[src/rtl/serial_deserializer.sv]
// Serial-in parallel-out receiver: MSB-first WIDTH-bit frames, optional even parity,
// result held in a valid/ready output register with sticky overrun.
module serial_deserializer #(
    parameter int WIDTH     = 8,
    parameter bit PARITY_EN = 1'b0
) (
    input  logic             clk,
    input  logic             reset,
    input  logic             sin,
    input  logic             start,
    input  logic             data_ready,
    input  logic             clear,
    output logic [WIDTH-1:0] data_out,
    output logic             data_valid,
    output logic             parity_err,
    output logic             overrun,
    output logic             busy
);

    localparam int CW = $clog2(WIDTH + 1);

    typedef enum logic [1:0] {
        IDLE,
        SHIFT,
        PARITY
    } state_t;

    state_t           state_q, state_d;
    logic [CW-1:0]    cnt_q, cnt_d;
    logic [WIDTH-1:0] shreg_q, shreg_d;
    logic [WIDTH-1:0] data_q, data_d;
    logic             valid_q, valid_d;
    logic             perr_q, perr_d;
    logic             ovr_q, ovr_d;
    logic             busy_q, busy_d;

    logic [WIDTH-1:0] shifted;
    logic [WIDTH-1:0] word;
    logic             word_perr;
    logic             done;
    logic             load;

    assign shifted = {shreg_q[WIDTH-2:0], sin};

    always_ff @(posedge clk or posedge reset) begin
        if (reset) begin
            state_q <= IDLE;
            cnt_q   <= '0;
            shreg_q <= '0;
        end else begin
            state_q <= state_d;
            cnt_q   <= cnt_d;
            shreg_q <= shreg_d;
        end
    end

    always_comb begin
        state_d   = state_q;
        cnt_d     = cnt_q;
        shreg_d   = shreg_q;
        done      = 1'b0;
        word      = '0;
        word_perr = 1'b0;
        case (state_q)
            IDLE: begin
                if (start) begin
                    shreg_d = shifted;
                    cnt_d   = CW'(1);
                    state_d = SHIFT;
                end
            end
            SHIFT: begin
                shreg_d = shifted;
                cnt_d   = cnt_q + CW'(1);
                if (cnt_q == CW'(WIDTH - 1)) begin
                    cnt_d = '0;
                    if (PARITY_EN) begin
                        state_d = PARITY;
                    end else begin
                        state_d = IDLE;
                        done    = 1'b1;
                        word    = shifted;
                    end
                end
            end
            PARITY: begin
                state_d   = IDLE;
                done      = 1'b1;
                word      = shreg_q;
                word_perr = (^shreg_q) ^ sin;
            end
            default: begin
                state_d = IDLE;
                cnt_d   = '0;
            end
        endcase
    end

    // A word completing while the register is full is kept only if the consumer takes the old one now.
    always_comb begin
        load    = done && (!valid_q || data_ready);
        data_d  = data_q;
        perr_d  = perr_q;
        valid_d = valid_q;
        ovr_d   = ovr_q;
        if (load) begin
            data_d  = word;
            perr_d  = word_perr;
            valid_d = 1'b1;
        end else if (valid_q && data_ready) begin
            valid_d = 1'b0;
        end
        if (done && !load) begin
            ovr_d = 1'b1;
        end else if (clear) begin
            ovr_d = 1'b0;
        end
        busy_d = (state_d != IDLE);
    end

    always_ff @(posedge clk or posedge reset) begin
        if (reset) begin
            data_q  <= '0;
            valid_q <= 1'b0;
            perr_q  <= 1'b0;
            ovr_q   <= 1'b0;
            busy_q  <= 1'b0;
        end else begin
            data_q  <= data_d;
            valid_q <= valid_d;
            perr_q  <= perr_d;
            ovr_q   <= ovr_d;
            busy_q  <= busy_d;
        end
    end

    assign data_out   = data_q;
    assign data_valid = valid_q;
    assign parity_err = perr_q;
    assign overrun    = ovr_q;
    assign busy       = busy_q;

endmodule

[config.mk]
export PLATFORM = asap7
export DESIGN_NAME = serial_deserializer
export DESIGN_NICKNAME = d
export VERILOG_FILES = /design/src/rtl/serial_deserializer.sv
export SDC_FILE = /design/constraint.sdc
export NUM_CORES = 1
export LEC_CHECK = 0
export CORE_ASPECT_RATIO = 0.7
export CORE_MARGIN = 2
export CORE_UTILIZATION = 55
export CORNER = WC
export CTS_BUF_LIST = BUFx8_ASAP7_75t_R
export CTS_CLUSTER_SIZE = 25
export DETAILED_ROUTE_END_ITERATION = 6
export DONT_BUFFER_PORTS = 1
export PLACE_DENSITY = 0.75
export SLEW_MARGIN = 10
export SYNTH_ARGS = -nofsm -noshare
export SYNTH_HDL_FRONTEND = slang
export SYNTH_SLANG_ARGS = --single-unit
[constraint.sdc]
# times in ps, capacitances in fF
create_clock -name clk -period 470 [get_ports clk]
set_clock_uncertainty 20 [all_clocks]
set_input_delay 94 -clock clk [delete_from_list [all_inputs] [get_ports clk]]
set_output_delay 94 -clock clk [all_outputs]
set_load 1 [all_outputs]
==> results.toml <==
[run_status]
status = "complete, no violations"

[flow_run]
max_cap_viol_count = 0

[setup_path]
r2r_start = "cnt_q[0]"
reg2reg_depth = 3
reg2reg_to = "overrun"
crit_arrival_ps = 374
cp-end-kind = "flop"
crit_fanout = 10
cp.required_ps = 482
critPathKind = "reg -> reg"
startpoint_type = "flop"
rrSetupSlack_ps = 108

[global_route]
grt-ovfl-total = 0
grt.total_usage_pct = 3.938
grt_max_degree = 24
grt_pass1_wl_um = 440
grt_pass1_vias = 884

[synth]
yosysTopAreaCell = "DFFASRHQNx1"
synthArstFlopShare_pct = 100.0
synthCells = 102
netlist_top_cells_area = "DFFASRHQNx1 56%, OA21x2 9.8%, INVx1 6.4%"
yosys_warnings = 1
synthFlopType = "DFFASRHQNx1"
synthDistinctLibCells = 20
yosys.area.top_type_share_pct = 55.68
syn_avg_cell_area_um2 = 0.1535
synth.top_cells.by_count = "23 x DFFASRHQNx1, 23 x INVx1, 15 x OA21x2"
synth_seq_cells = 23
synth-seq-area-share_pct = 55.68
synth_area_um2 = 15.66

[timing]
min_period_ps = 361.9
final-max-slew-violation-count = 0
maxSlewHeadroom_pct = 53.18
max_freq_mhz = 2763
final.period_utilization_pct = 76.99
fin_setup_tns_ps = 0
rsz0062_at_grt = "false"
final_hold_viol_count = 0
finalSetupViolCount = 0
worstMarginPinSlew_ps = 149.8

[power]
power.density_nw_per_um2 = 11150
finalPower_mw = 0.2005
vdd_drop_max_uv = 2338
p_leak_nw = 143.4

[clock_tree]
clock_sinks = 23
hold_buffers = 1
cts_buffers = 3
cts_max_level = 1
clkLatencyLatePin_ps = 64
cts-resized-gates = 0
cts_setup_buffers = 0
cts_tree = "built"
cts_root_buf = "BUFx8"
clock_path_buffers = 2
cts.reportedPaths.clkPinSlew_ps = 24

[final_layout]
drive_gt1_share_pct = 23.44
diodes = 0
area_growth_pct = 14.90
nets = 135

[worst_hold_path]
holdPathEnd = "shreg_q[0]"
hp-start = "sin"
min_path_cells = 1
min_path_type = "in -> reg"

[floorplanning]
core.rowCount = 15
core_area_um2 = 25.59
die_x_um = 10.38
initial_core_util_pct = 61.20
io_pins = 18
die_area_um2 = 87.83
die_h_um = 8.464

[routing]
drc_errors = 0
first_pass_iters = 2
viasPerCell = 6.234
routed_wl_um = 266
detail-route-antenna-nets = 0
vias = 985
wl_per_cell_um = 1.684
drtIter0Drc = 25

[placement]
port_buffers = 0
dp_hpwl_um = 197
gp_congestion = 0.4942
## how the worst max path moves through the flow
stage | start | to | slack (ps) | depth (start not counted)
2_1_floorplan | cnt_q[0] | overrun | 135 | 4
3_3_place_gp | cnt_q[0] | overrun | 118 | 3
3_5_place_dp | cnt_q[0] | overrun | 112 | 3
4_1_cts | cnt_q[0] | overrun | 112 | 3
5_1_grt | cnt_q[0] | overrun | 104 | 3
6_report | cnt_q[0] | overrun | 108 | 3
## state kept, by name (all words and copies together) (netlist names)
register / flops
overrun: 1
parity_err: 1
data_valid: 1
busy: 1
cnt_q: 4
shreg_q: 7
data_out: 8
## per-stage QoR
step                util (%)  instance area, um2  std cells  hold slack, ps  setup slack [ps]
finish                 70.31               17.99        158           16.19             108.1
global route           70.31               17.99        158           14.27             103.7
CTS                    70.31               17.99        158           15.94             111.7
detailed placement     67.81               17.35        153           62.71             111.9
global placement       67.81               17.35        153           63.06             117.6
floorplan                  -               16.62        124           58.81             134.6
## cell type report
cell class,count,area [um2]
sequential,23,8.719
fill,125,7.596
multi-input combinational,52,5.599
inverter,23,1.006
tie,23,1.006
tap,30,0.8748
clock buffer,3,0.5249
timing repair buffer,3,0.2187
clock inverter,1,0.04374
## critical path: stages (launching register included)
cell	delay, ps
DFFASRHQNx1	127
OR3x2	87
OR3x1	65
OAI22x1	28
## cell families after synthesis
family | count (synthesis) | share of synthesized area, %
simple gates | 30 | 19.65
buf+inv | 26 | 8.287
flops | 23 | 55.68
compound gates | 22 | 16.11
other cells | 1 | 0.2793
## placed cells by master, fill, tap and decap left out, drive strengths merged
master,synthesis,routed
AND2,4,4
AND3,1,1
AND5,1,1
AO21,2,2
AOI21,1,1
BUF,3,6
DFFASRHQN,23,23
INV,23,24
NAND2,2,2
NOR2,5,5
OA21,15,15
OA31,2,2
OAI21,1,1
OAI22,1,1
OR2,1,1
OR3,8,8
OR5,8,8
TIEHI,1,23
## layer usage
metal	track usage [%]	vias up	routed length, um
M4	2.311	15	30
M1	-	368	-
M6	0	0	0
M3	7.407	63	124
M7	0	-	0
M2	8.277	539	98
M5	1.284	0	13
## power breakdown
group	leakage, nW	internal, mW	switching [mW]
Combinational	75.7	0.0404	0.0432
Clock	10.3	0.0173	0.0133
Sequential	57.4	0.0753	0.0108
No activity file was read; power rests on OpenSTA's default activity.
